[config.mk]
export PLATFORM = asap7
export DESIGN_NAME = acc_postproc_mc_flat
export DESIGN_NICKNAME = d
export VERILOG_FILES = /design/src/rtl/acc_postproc_mc_pkg.sv /design/src/rtl/acc_postproc_mc_if.sv /design/src/rtl/acc_postproc_mc_param_ram.sv /design/src/rtl/acc_postproc_mc.sv /design/src/flat_wrapper.sv
export SDC_FILE = /design/constraint.sdc
export NUM_CORES = 1
export LEC_CHECK = 0
export BUFFER_PORTS_ARGS = -buffer_cell BUFx3_ASAP7_75t_R
export CAP_MARGIN = 5
export CORE_ASPECT_RATIO = 1.1
export CORE_MARGIN = 1.5
export CORE_UTILIZATION = 55
export CORNER = BC
export DETAILED_ROUTE_END_ITERATION = 10
export PLACE_DENSITY = 0.75
export SLEW_MARGIN = 10
export SYNTH_ARGS = -nofsm -noshare
export SYNTH_HDL_FRONTEND = slang
export SYNTH_SLANG_ARGS = --single-unit
export TNS_END_PERCENT = 10
[constraint.sdc]
# times in ps, capacitances in fF
create_clock -name clk -period 601 [get_ports clk]
set_clock_uncertainty 5 [all_clocks]
set_input_delay 60.1 -clock clk [delete_from_list [all_inputs] [get_ports clk]]
set_output_delay 60.1 -clock clk [all_outputs]
set_load 5 [all_outputs]
[src/rtl/acc_postproc_mc_pkg.sv]
// acc_pp_pkg: activation codes and saturate/round helpers shared by the post-accumulation stage
package acc_pp_pkg;
  localparam int ACT_NONE  = 0;
  localparam int ACT_RELU  = 1;
  localparam int ACT_RELU6 = 2;
  localparam int ACT_LEAKY = 3;
  function automatic logic signed [63:0] sat_signed(input logic signed [63:0] v, input int w);
    logic signed [63:0] mx, mn;
    mx = (64'sd1 <<< (w - 1)) - 64'sd1;
    mn = -(64'sd1 <<< (w - 1));
    return v > mx ? mx : v < mn ? mn : v;
  endfunction
  function automatic logic signed [63:0] round_shift(input logic signed [63:0] v, input int l);
    return l == 0 ? v : (v + (64'sd1 <<< (l - 1))) >>> l;
  endfunction
endpackage

[src/rtl/acc_postproc_mc_if.sv]
// acc_postproc_mc_if: accumulator stream, parameter write port and result stream
interface acc_postproc_mc_if #(
  parameter int ACC_WIDTH = 40,
  parameter int CH_AW     = 4,
  parameter int DOUT_DW   = 16
);
  logic                 in_valid;
  logic                 in_ready;
  logic [ACC_WIDTH-1:0] acc_in;
  logic                 ch_clear;
  logic                 param_we;
  logic [CH_AW-1:0]     param_addr;
  logic [31:0]          param_wdata;
  logic                 out_valid;
  logic                 out_ready;
  logic [DOUT_DW-1:0]   out_data;
  logic [CH_AW-1:0]     out_ch;
  logic                 out_last;
  modport master (
    output in_valid, acc_in, ch_clear, param_we, param_addr, param_wdata, out_ready,
    input  in_ready, out_valid, out_data, out_ch, out_last
  );
  modport slave (
    input  in_valid, acc_in, ch_clear, param_we, param_addr, param_wdata, out_ready,
    output in_ready, out_valid, out_data, out_ch, out_last
  );
endinterface

[src/rtl/acc_postproc_mc_param_ram.sv]
// acc_pp_param_ram: NUM_CH x 32 parameter table, one write port and one enabled synchronous read port
module acc_pp_param_ram #(
  parameter int NUM_CH = 16,
  parameter int CH_AW  = 4
) (
  input  logic             clk,
  input  logic             we_i,
  input  logic [CH_AW-1:0] waddr_i,
  input  logic [31:0]      wdata_i,
  input  logic             re_i,
  input  logic [CH_AW-1:0] raddr_i,
  output logic [31:0]      rdata_o
);
  localparam int AW = NUM_CH > 1 ? $clog2(NUM_CH) : 1;
  logic [31:0] mem_q [NUM_CH];
  always_ff @(posedge clk) begin
    if (we_i && int'(waddr_i) < NUM_CH) mem_q[waddr_i[AW-1:0]] <= wdata_i;
    if (re_i) rdata_o <= int'(raddr_i) < NUM_CH ? mem_q[raddr_i[AW-1:0]] : '0;
  end
endmodule

[src/rtl/acc_postproc_mc.sv]
// acc_postproc_mc: round-robin multi-channel bias/batch-norm, round, saturate and activation stage
module acc_postproc_mc import acc_pp_pkg::*; #(
  parameter int NUM_CH     = 16,
  parameter int CH_AW      = 4,
  parameter int ACC_WIDTH  = 40,
  parameter int Q          = 8,
  parameter int DIN_Q      = 6,
  parameter int DOUT_DW    = 16,
  parameter int DOUT_Q     = 6,
  parameter int BIAS_DW    = 16,
  parameter int BN         = 0,
  parameter int MID_Q      = 13,
  parameter int BN_SCALE_Q = 13,
  parameter int BN_BIAS_Q  = 13,
  parameter int ACT        = ACT_NONE
) (
  input logic clk,
  input logic rst,
  acc_postproc_mc_if.slave bus
);
  localparam int SW  = BN != 0 ? 33 : ACC_WIDTH + 1;
  localparam int L   = BN != 0 ? MID_Q + BN_SCALE_Q - DOUT_Q : Q + DIN_Q - DOUT_Q;
  localparam int MSH = Q + DIN_Q - MID_Q;
  localparam int BSH = MID_Q + BN_SCALE_Q - BN_BIAS_Q;
  localparam logic [CH_AW-1:0] LAST = CH_AW'(NUM_CH - 1);
  localparam logic signed [DOUT_DW-1:0] ZERO = '0;
  localparam logic signed [DOUT_DW-1:0] SIX = DOUT_DW'(6 << DOUT_Q);
  logic en, acc_en;
  logic [CH_AW-1:0] cnt_q, cnt_d, ch1_q, ch2_q, ch3_q, out_ch_q;
  logic [2:0] v_q;
  logic signed [ACC_WIDTH-1:0] acc_q;
  logic [31:0] par;
  logic signed [15:0] mid, bnb_q;
  logic signed [31:0] prod;
  logic signed [63:0] s2_64, s3_64, r64;
  logic signed [SW-1:0] s2_q, s2_d, s3_q, s3_d;
  logic signed [DOUT_DW-1:0] sv, lk, act_d, out_data_q;
  logic out_valid_q, out_last_q;
  assign en            = ~(out_valid_q & ~bus.out_ready);
  assign bus.in_ready  = en;
  assign bus.out_valid = out_valid_q;
  assign bus.out_data  = out_data_q;
  assign bus.out_ch    = out_ch_q;
  assign bus.out_last  = out_last_q;
  acc_pp_param_ram #(.NUM_CH(NUM_CH), .CH_AW(CH_AW)) u_ram (
    .clk(clk), .we_i(bus.param_we), .waddr_i(bus.param_addr), .wdata_i(bus.param_wdata),
    .re_i(en), .raddr_i(cnt_q), .rdata_o(par)
  );
  always_comb begin
    acc_en = bus.in_valid & en;
    cnt_d  = bus.ch_clear ? '0 : !acc_en ? cnt_q : cnt_q == LAST ? '0 : cnt_q + 1'b1;
    mid    = 16'(sat_signed(64'(acc_q) >>> MSH, 16));
    prod   = 32'(mid) * 32'(signed'(par[15:0]));
    s2_64  = BN != 0 ? 64'(prod) : 64'(acc_q) + (64'(signed'(par[BIAS_DW-1:0])) <<< DIN_Q);
    s2_d   = SW'(s2_64);
    s3_64  = BN != 0 ? 64'(s2_q) + (64'(bnb_q) <<< BSH) : 64'(s2_q);
    s3_d   = SW'(s3_64);
    r64    = sat_signed(round_shift(64'(s3_q), L), DOUT_DW);
    sv     = DOUT_DW'(r64);
    lk     = sv >>> 3;
    act_d  = ACT == ACT_RELU  ? (sv[DOUT_DW-1] ? ZERO : sv)
           : ACT == ACT_RELU6 ? (sv[DOUT_DW-1] ? ZERO : sv > SIX ? SIX : sv)
           : ACT == ACT_LEAKY ? (sv[DOUT_DW-1] ? lk : sv) : sv;
  end
  always_ff @(posedge clk) begin
    if (rst) begin
      cnt_q       <= '0;
      v_q         <= '0;
      out_valid_q <= 1'b0;
      out_data_q  <= '0;
      out_ch_q    <= '0;
      out_last_q  <= 1'b0;
    end else begin
      cnt_q <= cnt_d;
      if (en) begin
        v_q         <= {v_q[1:0], acc_en};
        acc_q       <= bus.acc_in;
        ch1_q       <= cnt_q;
        ch2_q       <= ch1_q;
        ch3_q       <= ch2_q;
        s2_q        <= s2_d;
        bnb_q       <= par[31:16];
        s3_q        <= s3_d;
        out_valid_q <= v_q[2];
        out_data_q  <= act_d;
        out_ch_q    <= ch3_q;
        out_last_q  <= ch3_q == LAST;
      end
    end
  end
endmodule

[src/flat_wrapper.sv]
// flat-port wrapper written by rule: the top's interface ports become plain ports
module acc_postproc_mc_flat import acc_pp_pkg::*;
#(
  parameter int NUM_CH     = 16,
  parameter int CH_AW      = 4,
  parameter int ACC_WIDTH  = 40,
  parameter int Q          = 8,
  parameter int DIN_Q      = 6,
  parameter int DOUT_DW    = 16,
  parameter int DOUT_Q     = 6,
  parameter int BIAS_DW    = 16,
  parameter int BN         = 0,
  parameter int MID_Q      = 13,
  parameter int BN_SCALE_Q = 13,
  parameter int BN_BIAS_Q  = 13,
  parameter int ACT        = ACT_NONE
)
  (clk, rst, bus_in_valid, bus_acc_in, bus_ch_clear, bus_param_we, bus_param_addr, bus_param_wdata, bus_out_ready, bus_in_ready, bus_out_valid, bus_out_data, bus_out_ch, bus_out_last);
  acc_postproc_mc_if #(.ACC_WIDTH(ACC_WIDTH), .CH_AW(CH_AW), .DOUT_DW(DOUT_DW)) bus_i ();
  input logic clk;
  input logic rst;
  input wire logic [$bits(bus_i.in_valid)-1:0] bus_in_valid;
  input wire logic [$bits(bus_i.acc_in)-1:0] bus_acc_in;
  input wire logic [$bits(bus_i.ch_clear)-1:0] bus_ch_clear;
  input wire logic [$bits(bus_i.param_we)-1:0] bus_param_we;
  input wire logic [$bits(bus_i.param_addr)-1:0] bus_param_addr;
  input wire logic [$bits(bus_i.param_wdata)-1:0] bus_param_wdata;
  input wire logic [$bits(bus_i.out_ready)-1:0] bus_out_ready;
  output wire logic [$bits(bus_i.in_ready)-1:0] bus_in_ready;
  output wire logic [$bits(bus_i.out_valid)-1:0] bus_out_valid;
  output wire logic [$bits(bus_i.out_data)-1:0] bus_out_data;
  output wire logic [$bits(bus_i.out_ch)-1:0] bus_out_ch;
  output wire logic [$bits(bus_i.out_last)-1:0] bus_out_last;
  assign bus_i.in_valid = bus_in_valid;
  assign bus_i.acc_in = bus_acc_in;
  assign bus_i.ch_clear = bus_ch_clear;
  assign bus_i.param_we = bus_param_we;
  assign bus_i.param_addr = bus_param_addr;
  assign bus_i.param_wdata = bus_param_wdata;
  assign bus_i.out_ready = bus_out_ready;
  assign bus_in_ready = bus_i.in_ready;
  assign bus_out_valid = bus_i.out_valid;
  assign bus_out_data = bus_i.out_data;
  assign bus_out_ch = bus_i.out_ch;
  assign bus_out_last = bus_i.out_last;
  acc_postproc_mc #(.NUM_CH(NUM_CH), .CH_AW(CH_AW), .ACC_WIDTH(ACC_WIDTH), .Q(Q), .DIN_Q(DIN_Q), .DOUT_DW(DOUT_DW), .DOUT_Q(DOUT_Q), .BIAS_DW(BIAS_DW), .BN(BN), .MID_Q(MID_Q), .BN_SCALE_Q(BN_SCALE_Q), .BN_BIAS_Q(BN_BIAS_Q), .ACT(ACT)) u_core (.clk(clk), .rst(rst), .bus(bus_i));
endmodule
# --- After elaboration in Yosys (flattened, before gate mapping) ---
# Memories as Yosys holds them, arrays and structs flattened. A register that Yosys moved wholly into a read port is not among the register bits.
# Index checks and enable logic that the tools add are counted.
word_totals:
  wordCells: 33
  out_inout_bits: 23
  in_bits: 82
  memories: 1
  reg_bits: 163
  mem_bits_rw: 512
memory_table:
  columns: ["memory", "words", "width", "rd", "rd_clocked_by_memory_dff", "wr", "line_no", "text"]
  rows:
  - ["u_core.u_ram.mem_q", 16, 32, 1, 1, 1, "acc_postproc_mc_param_ram.sv:15", "logic [31:0] mem_q [NUM_CH];"]
classes:
  reduce_logical: 3
  n_lt_le_gt_ge: 2
  eq_ne: 2
  mux: 5
  n_bitwise: 5
  add_sub_neg: 3
op_table:
  columns: ["cell", "n"]
  rows:
  - ["41-bit by 9-bit adder with 42-bit output (second input constant)", 1]
  - ["40-bit by 22-bit adder with 41-bit output", 1]
  - ["34-bit by 16-bit > comparator with 1-bit output (second input constant)", 1]
  - ["34-bit by 16-bit less-than comparator with 1-bit output (second input constant)", 1]
  - ["16-bit two-way mux", 2]
  - ["4-bit equality test (second input constant)", 2]
  - ["4-bit by 1-bit adder with 4-bit output (second input constant)", 1]
  - ["4-bit two-way mux", 1]
  - ["1-bit inverter", 3]
  - ["1-bit bitwise AND", 2]
  - ["1-bit two-way mux", 2]
  - ["2-bit AND reduction", 1]
  - ["2-bit OR reduction", 1]
  - ["1-bit logical NOT", 1]

# --- Longest topological paths before layout ---
# Gate-level depths: netlist (run 1).
logic_depth:
  ltp_word: 4
  mapped_depth: 13
  mapped_depth_nobuf: 11

# --- Cells and area by module ---
# A second synthesis (run 1) with hierarchy kept.
unflattened:
  hier_cells: 3571
  hier_area_um2: 463.105
by_module_without_submodules:
  columns: ["module", "instances", "area_each_um2", "cells_each", "seq_area_each_um2"]
  rows:
  - ["acc_pp_param_ram", 1, 344.321, 2669, 158.630]
  - ["acc_postproc_mc", 1, 118.783, 902, 41.699]

# --- Worst setup path after synthesis (run 1) ---
# No wires, ideal clock.
synth_timing:
  path_type: "register to register"
  from: "register u_core.s3_q[8]"
  to: "register u_core.out_data_q[10], in the netlist u_core.bus.out_data[10]"
  synth_period_minus_slack_ps: 329.8
  required_time_ps: 588.7
  n_path_buf: 4
  t_arrival_ps: 317.6
  stages_incl_launch_ff: 13
  path_slack_ps: 271.2
  setup_time_ps: 7.3
  path_cell_list: "DFFHQNx1 -> OR5x1 -> BUFx6f -> OR3x1 -> BUFx6f -> OR5x1 -> BUFx3 -> OR3x1 -> AND2x2 -> OR5x1 -> OA31x2 -> BUFx6f -> AO22x2"
synth_via:
  elab_chain_len: 4
  word_cells_on_any_way: 5
  classes_between: "add/sub (1); order compare (2); mux (2)"
synth_lines:
  columns: ["element", "line_no", "text"]
  rows:
  - ["start: declaration", "acc_postproc_mc.sv:36", "logic signed [SW-1:0] s2_q, s2_d, s3_q, s3_d;"]
  - ["start signal: assignment", "acc_postproc_mc.sv:83", "s3_q <= s3_d;"]
  - ["41-bit by 9-bit adder with 42-bit output (*)", "acc_postproc_mc_pkg.sv:14", "return l == 0 ? v : (v + (64'sd1 <<< (l - 1))) >>> l;"]
  - ["34-bit by 16-bit less-than comparator with 1-bit output", "acc_postproc_mc_pkg.sv:11", "return v > mx ? mx : v < mn ? mn : v;"]
  - ["16-bit two-way mux", "acc_postproc_mc_pkg.sv:11", null]
  - ["16-bit two-way mux (*)", "acc_postproc_mc_pkg.sv:11", null]
  - ["end signal: assignment", "acc_postproc_mc.sv:85", "out_data_q <= act_d;"]
  - ["end: declaration", "acc_postproc_mc.sv:37", "logic signed [DOUT_DW-1:0] sv, lk, act_d, out_data_q;"]
# Every way passes the cells marked *; elsewhere a longest branch is shown, timed or not.
# A chain may end at the register's enable or synchronous reset.

# --- Final worst setup path (run 1) ---
layout_timing:
  from: "register u_core.out_valid_q, in the netlist u_core.bus.out_valid"
  to: "output port bus_in_ready"
layout_via:
  elab_chain_len: 2
layout_lines:
  columns: ["element", "line_no", "text"]
  rows:
  - ["start: declaration", "acc_postproc_mc.sv:38", "logic out_valid_q, out_last_q;"]
  - ["start signal: assignment", "acc_postproc_mc.sv:84", "out_valid_q <= v_q[2];"]
  - ["1-bit bitwise AND", "acc_postproc_mc.sv:39", "assign en = ~(out_valid_q & ~bus.out_ready);"]
  - ["1-bit inverter (no line)", null, null]
  - ["end: declaration", "flat_wrapper.sv:29", "output wire logic [$bits(bus_i.in_ready)-1:0] bus_in_ready;"]
# Every way passes these cells.

==> reports/results.ini, run 1 <==
[synth]
synthTopCellsByArea = DFFHQNx1, AO21x1, NOR2x1
ys_warn_count = 1
synth-xor-area-share_pct = 3.73
synth-adder-area-share_pct = 0.703
synth_top_area_share_pct = 40.2
synth-simple-area-share_pct = 23.8
syn_area_sq_um = 301
synth_cell_types = 41
yosys_register_bits = 415
ys_async_sr_fraction_pct = 0
yosysTopAreaCell = DFFHQNx1
synth_flop_cell = DFFHQNx1
syn-num-nets = 2453
avgSynthCellArea_sq_um = 0.127
syn_inst = 2369
synth_comb_area_leader = compound AO/OA/AOI/OAI gates
synth-compound-area-share_pct = 24.5
ys_seq_area_share_pct = 40.2

[clock_network]
h-tree-depth = 1
cts_tree = done
root_buffer = BUFx8
cts.sinks = 415
cts_hold_buffers = 29
cts_setup_buffers = 0
cts_resized = 0
clk_path_buf_depth = 3
cts_made_buffers = 22
clkLatencyLatePin_ps = 78
clkTransAtPathRegs_ps = 15

[detailed_routing]
routed_wl_mm = 5.57
m2Wirelength_mm = 2.24
first_iter_violations = 388
postRouteAntennaNets = 0
wl_per_cell_um = 2.21
dr_wl_m3_mm = 2.78
routed_via_density = 7.75
drc = 0
wl_m4_um = 402
vias = 19576
drtPass1Iterations = 4

[global_routing]
grt_usage_pct = 9.35
grt_max_degree = 83
grt_pass1_wl_mm = 8.78
grt_overflow = 0
grt_pass1_vias = 17852

[placed_design]
portBuffers = 82
gp_congestion = 0.547
dpl.hpwl_mm = 3.44

[critical_path]
rrSetupSlack_ps = 226
worstPathRequired_ps = 536
crit_fanout = 72
regToRegEndpoint = u_core.u_ram.rdata_o[3]$_DFFE_PN_
critPathKind = flop to output port
timing.rr.start = u_core.cnt_q[0]$_SDFFE_PP0P_
endpoint_kind = output port
cp-start-kind = flop
arrival_ps = 319
reg2regPathDepth = 8

[sta]
relSlewSlack_pct = 20.6
fmax_ghz = 2.60
post-route-min-period_ps = 384
setup_viol = 0
totalNegativeSetupSlack_ps = 0
rsz0062_at_grt = no
hold_viol = 0
maxSlewViolCount = 0
worst_slew_pin_slew_ps = 254
fin_crit_sh_pct = 64.0

[layout]
nets = 2415
nFillCells = 2681
final_cell_mix = DFFHQNx1, AO21x1, NOR2x1
area_growth_pct = 3.81
layout_commonest_cell = DFFHQNx1
postLayoutCoreUtil_pct = 57.7
drive_gt1_share_pct = 28.7
antennaDiodeCount = 0

[min_path]
worstHoldPathType = primary input to flop
hold_depth = 3
hold_end = u_core.acc_q[28]$_DFFE_PP_
worstHoldStart = bus_acc_in[28]

[floorplanning]
row_count = 90
ios = 105
core_sq_um = 541
fp.dieH_um = 27.5
initial_core_util_pct = 55.6
die_width_um = 25.3
die_area_sq_um = 696

[outcome]
status = completed

[power_and_ir_drop]
p_leak_nw = 195
internal-power_w = 0.00252
combPwrFrac_pct = 31.1
seqPwrFrac_pct = 47.7
p_clk_share_pct = 21.2
sw_frac_of_total_pct = 29.5
peakVddDrop_mv = 3.34
total_power_w = 0.00358
p_switching_w = 0.00106
p_per_area_nw_per_um2 = 11500

[job]
maxCapViolCount = 0

## worst max-delay path by stage
stage	from	end	slack, ps	depth (start not counted)
final	u_core.bus.out_valid$_SDFFE_PP0N_	bus_in_ready	217	5
after global routing	u_core.bus.out_valid$_SDFFE_PP0N_	bus_in_ready	209	5
after CTS	u_core.bus.out_valid$_SDFFE_PP0N_	bus_in_ready	218	5
after detailed placement	bus_out_ready	u_core.cnt_q[3]$_SDFFE_PP0P_	219	10
after global placement	bus_out_ready	u_core.cnt_q[3]$_SDFFE_PP0P_	220	10
after floorplan	u_core.s3_q[8]$_DFFE_PP_	u_core.bus.out_data[10]$_SDFFE_PP0N_	271	12
## layout make-up
type / instances / area (sq um) / area share, %
Multi-Input combinational cell: 1605 / 159 / 50.8
Sequential cell: 415 / 121 / 38.8
Timing Repair Buffer: 129 / 11.0 / 3.53
Clock buffer: 32 / 8.09 / 2.59
Inverter: 158 / 6.94 / 2.22
Tap cell: 180 / 5.25 / 1.68
Clock inverter: 6 / 1.11 / 0.355
## kinds of logic after synthesis
logic type / after synthesis
buffers and inverters: 349
AND/OR/NAND/NOR: 800
adder cells (fa/ha/maj): 15
XOR/XNOR: 70
AO/OA/AOI/OAI: 720
flip-flops: 415
## metrics by stage
stage | setup slack, ps | hold WS [ps] | area (sq um) | std cells
2_1_floorplan | 271 | 29.4 | 301 | 2369
3_3_place_gp | 220 | 30.2 | 300 | 2453
3_5_place_dp | 219 | 30.5 | 300 | 2453
4_1_cts | 218 | 0.0114 | 312 | 2520
5_1_grt | 209 | 0.177 | 312 | 2525
6_report | 217 | 3.58 | 312 | 2525
## state kept, by name, summed over array words and instances, names as in the netlist
signal and flops:
u_core.ch2_q 4, u_core.acc_q 34, u_core.cnt_q 4, u_core.bus.out_data 16, u_core.bus.out_ch 4, u_core.ch1_q 4, u_core.ch3_q 4, u_core.s3_q 34
u_core.bus.out_valid 1, u_core.v_q 3, u_core.s2_q 34, u_core.bus.out_last 1, u_core.u_ram.rdata_o 16, u_core.u_ram.mem_q 256
## critical path, cell delays in order (launching register included)
cell and delay (ps):
DFFHQNx1 40, NOR2x1 10, BUFx3 38, INVx2 54, BUFx6f 38, BUFx3 33
## Yosys cell counts, types with 55 or more instances
library cell and instances:
AND2x2 90, AND3x1 85, AO21x1 329, AOI21x1 55, BUFx2 186, DFFHQNx1 415
INVx1 158, NAND2x1 201, NOR2x1 267, OA211x2 116, OA21x2 159, OR3x1 69
## per-layer routing
layer,part of all wire [%],track usage [%]
M7,0,0
M3,50,20.0
M2,40,22.2
M5,2.7,1.86
M4,7.2,1.20
M6,0,0
## power groups by stage
stage	clock network, W	registers (W)	logic, W
CTS	0.000764	0.00171	0.00111
finish	0.000757	0.00171	0.00111
global route	0.000790	0.00172	0.00116
global placement	0	0.00174	0.00109
floorplan	0	0.00170	0.00104
detailed placement	0	0.00174	0.00110
(Power assumes the default switching activity.)
==> inputs of run 2 (changes only) <==
--- a/config.mk
+++ b/config.mk
@@ -5,6 +5,7 @@
 export SDC_FILE = /design/constraint.sdc
 export NUM_CORES = 1
 export LEC_CHECK = 0
+export ABC_AREA = 1
 export BUFFER_PORTS_ARGS = -buffer_cell BUFx3_ASAP7_75t_R
 export CAP_MARGIN = 5
 export CORE_ASPECT_RATIO = 1.1
@@ -12,7 +13,7 @@
 export CORE_UTILIZATION = 55
 export CORNER = BC
 export DETAILED_ROUTE_END_ITERATION = 10
-export PLACE_DENSITY = 0.75
+export PLACE_DENSITY = 0.77
 export SLEW_MARGIN = 10
 export SYNTH_ARGS = -nofsm -noshare
 export SYNTH_HDL_FRONTEND = slang
==> constraint.sdc (replaced) <==
# times in ps, capacitances in fF
create_clock -name clk -period 340 [get_ports clk]
set_clock_uncertainty 5 [all_clocks]
set_input_delay 34 -clock clk [delete_from_list [all_inputs] [get_ports clk]]
set_output_delay 34 -clock clk [all_outputs]
set_load 5 [all_outputs]
==> run 2 against run 1 <==
  * Sequential power grew 67%
  * Worst hold slack better by 0.097 ps
  * Die area is 1.2% higher
  * Area after synthesis grew 1.3%
  * Core utilization grew 3.3 points
==> reports/results.ini, run 2 <==
[floorplanning]
initial_core_util_pct = 55.9  ; +0.33 points
core_sq_um = 545  ; +0.73%
fp.dieH_um = 27.7  ; +0.59%
die_area_sq_um = 704  ; +1.2%
ios = 105  ; unchanged
die_width_um = 25.4  ; +0.58%
row_count = 90  ; unchanged

[synth]
yosys_register_bits = 415  ; unchanged
syn_area_sq_um = 305  ; +1.3%
synthTopCellsByArea = DFFHQNx1, AO21x1, NAND2x1
synth_common_cells = DFFHQNx1, AO21x1, NAND2x1, NOR2x1, INVx1
ys_seq_area_share_pct = 39.7  ; -0.53 points
syn-num-nets = 2526  ; +3.0%
synth_flop_cell = DFFHQNx1
ys_warn_count = 1  ; unchanged
synth_top_area_share_pct = 39.7  ; -0.53 points
ys_async_sr_fraction_pct = 0  ; unchanged
yosysMostFrequentCell = DFFHQNx1
synth_cell_types = 33  ; -20%
avgSynthCellArea_sq_um = 0.125  ; -1.7%
syn_inst = 2442  ; +3.1%
yosysTopAreaCell = DFFHQNx1

[global_routing]
grt_max_degree = 52  ; -37%
grt_pass1_wl_mm = 9.70  ; +11%
grt_usage_pct = 10.5  ; +1.1 points
grt_pass1_vias = 19108  ; +7.0%
grt_overflow = 0  ; unchanged

[critical_path]
reg2regPathDepth = 13  ; +5
arrival_ps = 366  ; +47 ps
timing.rr.start = u_core.u_ram.rdata_o[15]$_DFFE_PN_
crit_fanout = 13  ; -82%
worstPathRequired_ps = 395  ; -141 ps
regToRegEndpoint = u_core.s2_q[39]$_DFFE_PP_
cp-start-kind = flop
rrSetupSlack_ps = 29  ; -197 ps
cp-startpoint = u_core.u_ram.rdata_o[15]$_DFFE_PN_
endpoint_kind = flop
cp-endpoint = u_core.s2_q[39]$_DFFE_PP_
critPathKind = flop to flop

[clock_network]
cts_tree = done
clkLatencyLatePin_ps = 74  ; -4 ps
root_buffer = BUFx8
cts_setup_buffers = 0  ; unchanged
clk_path_buf_depth = 3  ; unchanged
cts_made_buffers = 22  ; unchanged
clkTransAtPathRegs_ps = 16  ; about the same
h-tree-depth = 1  ; unchanged
cts_resized = 0  ; unchanged
cts.sinks = 415  ; unchanged
cts_hold_buffers = 154  ; +430%

[power_and_ir_drop]
p_per_area_nw_per_um2 = 18800  ; +64%
peakVddDrop_mv = 6.00  ; +79%
total_power_w = 0.00624  ; +75%
p_leak_nw = 201  ; +2.8%

[layout]
nFillCells = 2698  ; +0.63%
final_cell_mix = DFFHQNx1, AO21x1, NAND2x1
largest_reg_flops = 256  ; unchanged
layout_commonest_cell = DFFHQNx1
finalInstanceArea_sq_um = 332  ; +6.5%
stdcell_count = 2794  ; +11%
antennaDiodeCount = 0  ; unchanged
drive_gt1_share_pct = 26.4  ; -2.3 points
nets = 2682  ; +11%
area_growth_pct = 9.08

[placed_design]
portBuffers = 82  ; unchanged
place_area_sq_um = 311  ; +3.4%
dp.cells = 2597  ; +5.9%
gp_congestion = 0.590  ; +7.8%
dpl.hpwl_mm = 4.17  ; +21%

[sta]
post-route-min-period_ps = 311
fmax_ghz = 3.21
hold_viol = 0  ; unchanged
worst_slew_pin_slew_ps = 152  ; -102 ps
totalNegativeSetupSlack_ps = 0  ; unchanged
relSlewSlack_pct = 52.5  ; +32 points
setup_viol = 0  ; unchanged
rsz0062_at_grt = no
fin_crit_sh_pct = 91.6
maxSlewViolCount = 0  ; unchanged

[outcome]
status = completed

[detailed_routing]
postRouteAntennaNets = 0  ; unchanged
routed_via_density = 7.37  ; -4.9%
vias = 20600  ; +5.2%
wl_per_cell_um = 2.22  ; +0.86%
routed_wl_mm = 6.21  ; +12%
drc = 0  ; unchanged
first_iter_violations = 428  ; +10%
drtPass1Iterations = 4  ; unchanged

[job]
maxCapViolCount = 0  ; unchanged

[min_path]
worstHoldPathType = primary input to flop

-- run 2: cell types whose count changed after synthesis, sizes merged, moves of 69 or more --
cell   previous run  this run
OAI21            28       100
NAND2           201       310
AND3             85        16
OA21            159       231
INV             158       273
OA211           116        14
OR3              73         2
-- run 2: layout make-up --
cell class,instances,area (sq um),share of cell area (%)
clock inverters,9,1.40,0.421
multi-input cells,1603,161,48.3
flip-flops and latches,415,121,36.4
well taps,180,5.25,1.58
clock buffers,31,8.89,2.68
inverters,273,12.0,3.61
repair buffers,283,23.2,6.97
-- run 2: cell families after synthesis --
group	count (synthesis)	share of synthesized area, %
compound gates	841	28.6
simple gates	689	20.2
buf+inv	424	7.59
flops	415	39.7
xor+xnor	71	3.74
fa+ha+maj	2	0.134
-- run 2: worst max-delay path, cell delays in order (launching register included) --
cell and delay, ps:
DFFHQNx1 42, BUFx3 27, XOR2x2 37, INVx1 11, NOR2x1 14, NAND2x1 11
NOR2x1 15, AND3x1 22, NAND2x1 11, AOI21x1 14, OA21x2 19, AO21x1 16
FAx1 36, OAI21x1 13
-- run 2: worst min-delay path by stage --
stage,from,cells after the start,to
CTS,bus_acc_in[34],5,u_core.acc_q[34]$_DFFE_PP_
global route,bus_acc_in[20],5,u_core.acc_q[20]$_DFFE_PP_
detailed placement,u_core.ch2_q[1]$_DFFE_PP_,1,u_core.ch3_q[1]$_DFFE_PP_
global placement,u_core.ch2_q[0]$_DFFE_PP_,1,u_core.ch3_q[0]$_DFFE_PP_
finish,bus_acc_in[20],5,u_core.acc_q[20]$_DFFE_PP_
floorplan,u_core.ch2_q[0]$_DFFE_PP_,1,u_core.ch3_q[0]$_DFFE_PP_
-- run 2: stage by stage --
step	utilization [%]	worst slack, ps	hold slack (ps)
after floorplan	-	24.9	29.0
after global placement	57.0	35.1	29.5
after detailed placement	57.0	32.8	29.9
after CTS	61.0	31.8	0.0177
after global routing	61.0	16.8	0.0652
final	61.0	28.6	3.67
-- run 2: per-layer routing --
layer / vias to the layer above / wire, um / GRT usage, %
M1: 8251 / - / -
M2: 11295 / 2270 / 23.4
M3: 961 / 3320 / 24.1
M4: 93 / 515 / 1.33
M5: 0 / 108 / 1.32
M6: 0 / 0 / 0
M7: - / 0 / 0
-- run 2: power breakdown --
group	leakage (nW)	internal [W]	total (W)	switching [W]
clock	9.73	0.000769	0.00145	0.000685
combinational	128	0.000992	0.00193	0.000943
sequential	62.6	0.00252	0.00286	0.000333
==> inputs of run 3 (changes only) <==
--- a/config.mk
+++ b/config.mk
@@ -8,7 +8,6 @@
 export ABC_AREA = 1
 export BUFFER_PORTS_ARGS = -buffer_cell BUFx3_ASAP7_75t_R
 export CAP_MARGIN = 5
-export CORE_ASPECT_RATIO = 1.1
 export CORE_MARGIN = 1.5
 export CORE_UTILIZATION = 55
 export CORNER = BC
==> run 3 against run 2 <==
  * Core utilization fell by 0.49 points
  * Worst hold slack gained 0.11 ps
  * Combinational power is essentially flat
  * Die area about the same
  * Register-to-register slack got worse by 3 ps
  * Maximum frequency shrank 0.95%
  * Critical path type unchanged
  * Highest routed layer unchanged
==> reports/results.ini, run 3 (synthesized netlist as in run 2, its figures left out) <==
[critical_path]
critPathMaxStageDelay_ps = 58  ; +16 ps
cpMaxStageDelayCell = OAI21x1
cp_cell_sequence = NOR2x2, NAND2x2, NOR2x1, NAND2x1, NOR2x1, XOR2x2, AND3x1, NAND3x1, OAI21x1, AOI21x1
critPathKind = flop to flop
endpoint_kind = flop
cp-start-kind = flop
arrival_ps = 372  ; +6 ps
cp_common_cell = NOR2x1
crit_fanout = 15  ; +2
worstPathRequired_ps = 397  ; +3 ps

[detailed_routing]
first_iter_violations = 458  ; +7.0%
drtPass1Iterations = 6  ; +2
wl_m4_um = 547  ; +6.2%
postRouteAntennaNets = 0  ; unchanged
m2Wirelength_mm = 2.36  ; +3.9%
vias = 20613  ; +0.063%
drc = 0  ; unchanged
routed_via_density = 7.44  ; +0.86%
wl_per_cell_um = 2.22  ; -0.39%
routed_wl_mm = 6.14  ; -1.2%
dr_wl_m3_mm = 3.10  ; -6.7%

[clock_network]
cts.sinks = 415  ; unchanged
cts_hold_buffers = 144  ; -6.5%
root_buffer = BUFx8
clk_path_buf_depth = 3  ; unchanged
cts_tree = done
cts_resized = 0  ; unchanged
cts_made_buffers = 22  ; unchanged
clkLatencyLatePin_ps = 73  ; about the same
clkTransAtPathRegs_ps = 17  ; about the same
h-tree-depth = 1  ; unchanged
cts_setup_buffers = 0  ; unchanged

[layout]
area_growth_pct = 8.38
layout_commonest_cell = DFFHQNx1
multiInputGateArea_sq_um = 161  ; unchanged
postLayoutCoreUtil_pct = 60.5  ; -0.49 points
nets = 2669  ; -0.48%
largest_reg_flops = 256  ; unchanged
nFillCells = 2745  ; +1.7%
antennaDiodeCount = 0  ; unchanged
final_cell_mix = DFFHQNx1, AO21x1, NAND2x1
drive_gt1_share_pct = 26.0  ; -0.40 points
final-seq-area_sq_um = 121  ; unchanged

[min_path]
worstHoldPathType = primary input to flop

[sta]
maxSlewViolCount = 0  ; unchanged
rsz0062_at_grt = no
relSlewSlack_pct = 51.7  ; -0.78 points
fmax_ghz = 3.18  ; -0.95%
fin_crit_sh_pct = 92.5  ; +0.87 points
hold_viol = 0  ; unchanged
totalNegativeSetupSlack_ps = 0  ; unchanged
post-route-min-period_ps = 314  ; +2.97 ps
setup_viol = 0  ; unchanged
worst_slew_pin_slew_ps = 154  ; +2.48 ps

[placed_design]
gp_congestion = 0.569  ; -3.6%
portBuffers = 82  ; unchanged
dpl.hpwl_mm = 4.14  ; -0.78%

[outcome]
status = completed

[global_routing]
grt_max_degree = 55  ; +5.8%
grt_pass1_vias = 18831  ; -1.4%
grt_pass1_wl_mm = 9.57  ; -1.4%
grt_overflow = 0  ; unchanged
grt_usage_pct = 10.3  ; -0.21 points

[floorplanning]
initial_core_util_pct = 55.9  ; -0.090 points
die_width_um = 26.5  ; +4.3%
core_sq_um = 545  ; +0.16%
ios = 105  ; unchanged
row_count = 86  ; -4.4%
die_area_sq_um = 704  ; about the same
fp.dieH_um = 26.5  ; -4.1%

[power_and_ir_drop]
peakVddDrop_mv = 6.95  ; +16%
p_leak_nw = 199  ; -0.66%
p_per_area_nw_per_um2 = 18600  ; -0.95%

[job]
maxCapViolCount = 0  ; unchanged

run 3: critical path, delay by kind of cell, from the launching register on:
kind / cells / cell delay [ps]
AOI/OAI and AO/OA: 2 / 76
xor gates and xnor gates: 1 / 28
DFF: 1 / 49
and+or+nand+nor: 7 / 137
run 3: path summary, 6_finish.rpt:
check / startpoint / to / slack (ps) / depth (start not counted)
max: u_core.s3_q[7]$_DFFE_PP_ / u_core.bus.out_data[14]$_SDFFE_PP0N_ / 26 / 10
min: rst / u_core.bus.out_ch[3]$_SDFFE_PP0N_ / 4 / 4
max reg2reg: u_core.s3_q[7]$_DFFE_PP_ / u_core.bus.out_data[14]$_SDFFE_PP0N_ / 26 / 10
min reg2reg: u_core.s2_q[14]$_DFFE_PP_ / u_core.s3_q[14]$_DFFE_PP_ / 27 / 1
run 3: area by class of cell:
type                       count  area share, %
timing repair buffer         270           6.75
sequential                   415           36.7
multi-input combinational   1603           48.6
tap                          172           1.52
clock inverter                 7          0.261
clock buffer                  32           2.56
inverter                     273           3.63
run 3: through the flow:
stage	hold slack, ps	cells	setup slack, ps	cell area [sq um]	total power (W)
floorplan	29.0	2442	24.9	305	0.00458
global placement	29.4	2589	31.1	310	0.00476
detailed placement	29.8	2589	28.9	310	0.00479
CTS	0.00208	2772	29.8	330	0.00615
global route	1.80	2772	16.4	330	0.00631
finish	3.79	2772	25.6	330	0.00615
run 3: power breakdown:
group	internal [W]	switching (W)	total, W
Sequential	0.00252	0.000335	0.00286
Clock	0.000710	0.000656	0.00137
Combinational	0.000986	0.000937	0.00192
run 3: routing by layer:
metal | global-route usage, % | part of all wire, %
M4 | 1.13 | 8.9
M7 | 0 | 0
M2 | 24.9 | 38
M6 | 0 | 0
M5 | 1.45 | 2.2
M3 | 22.0 | 50
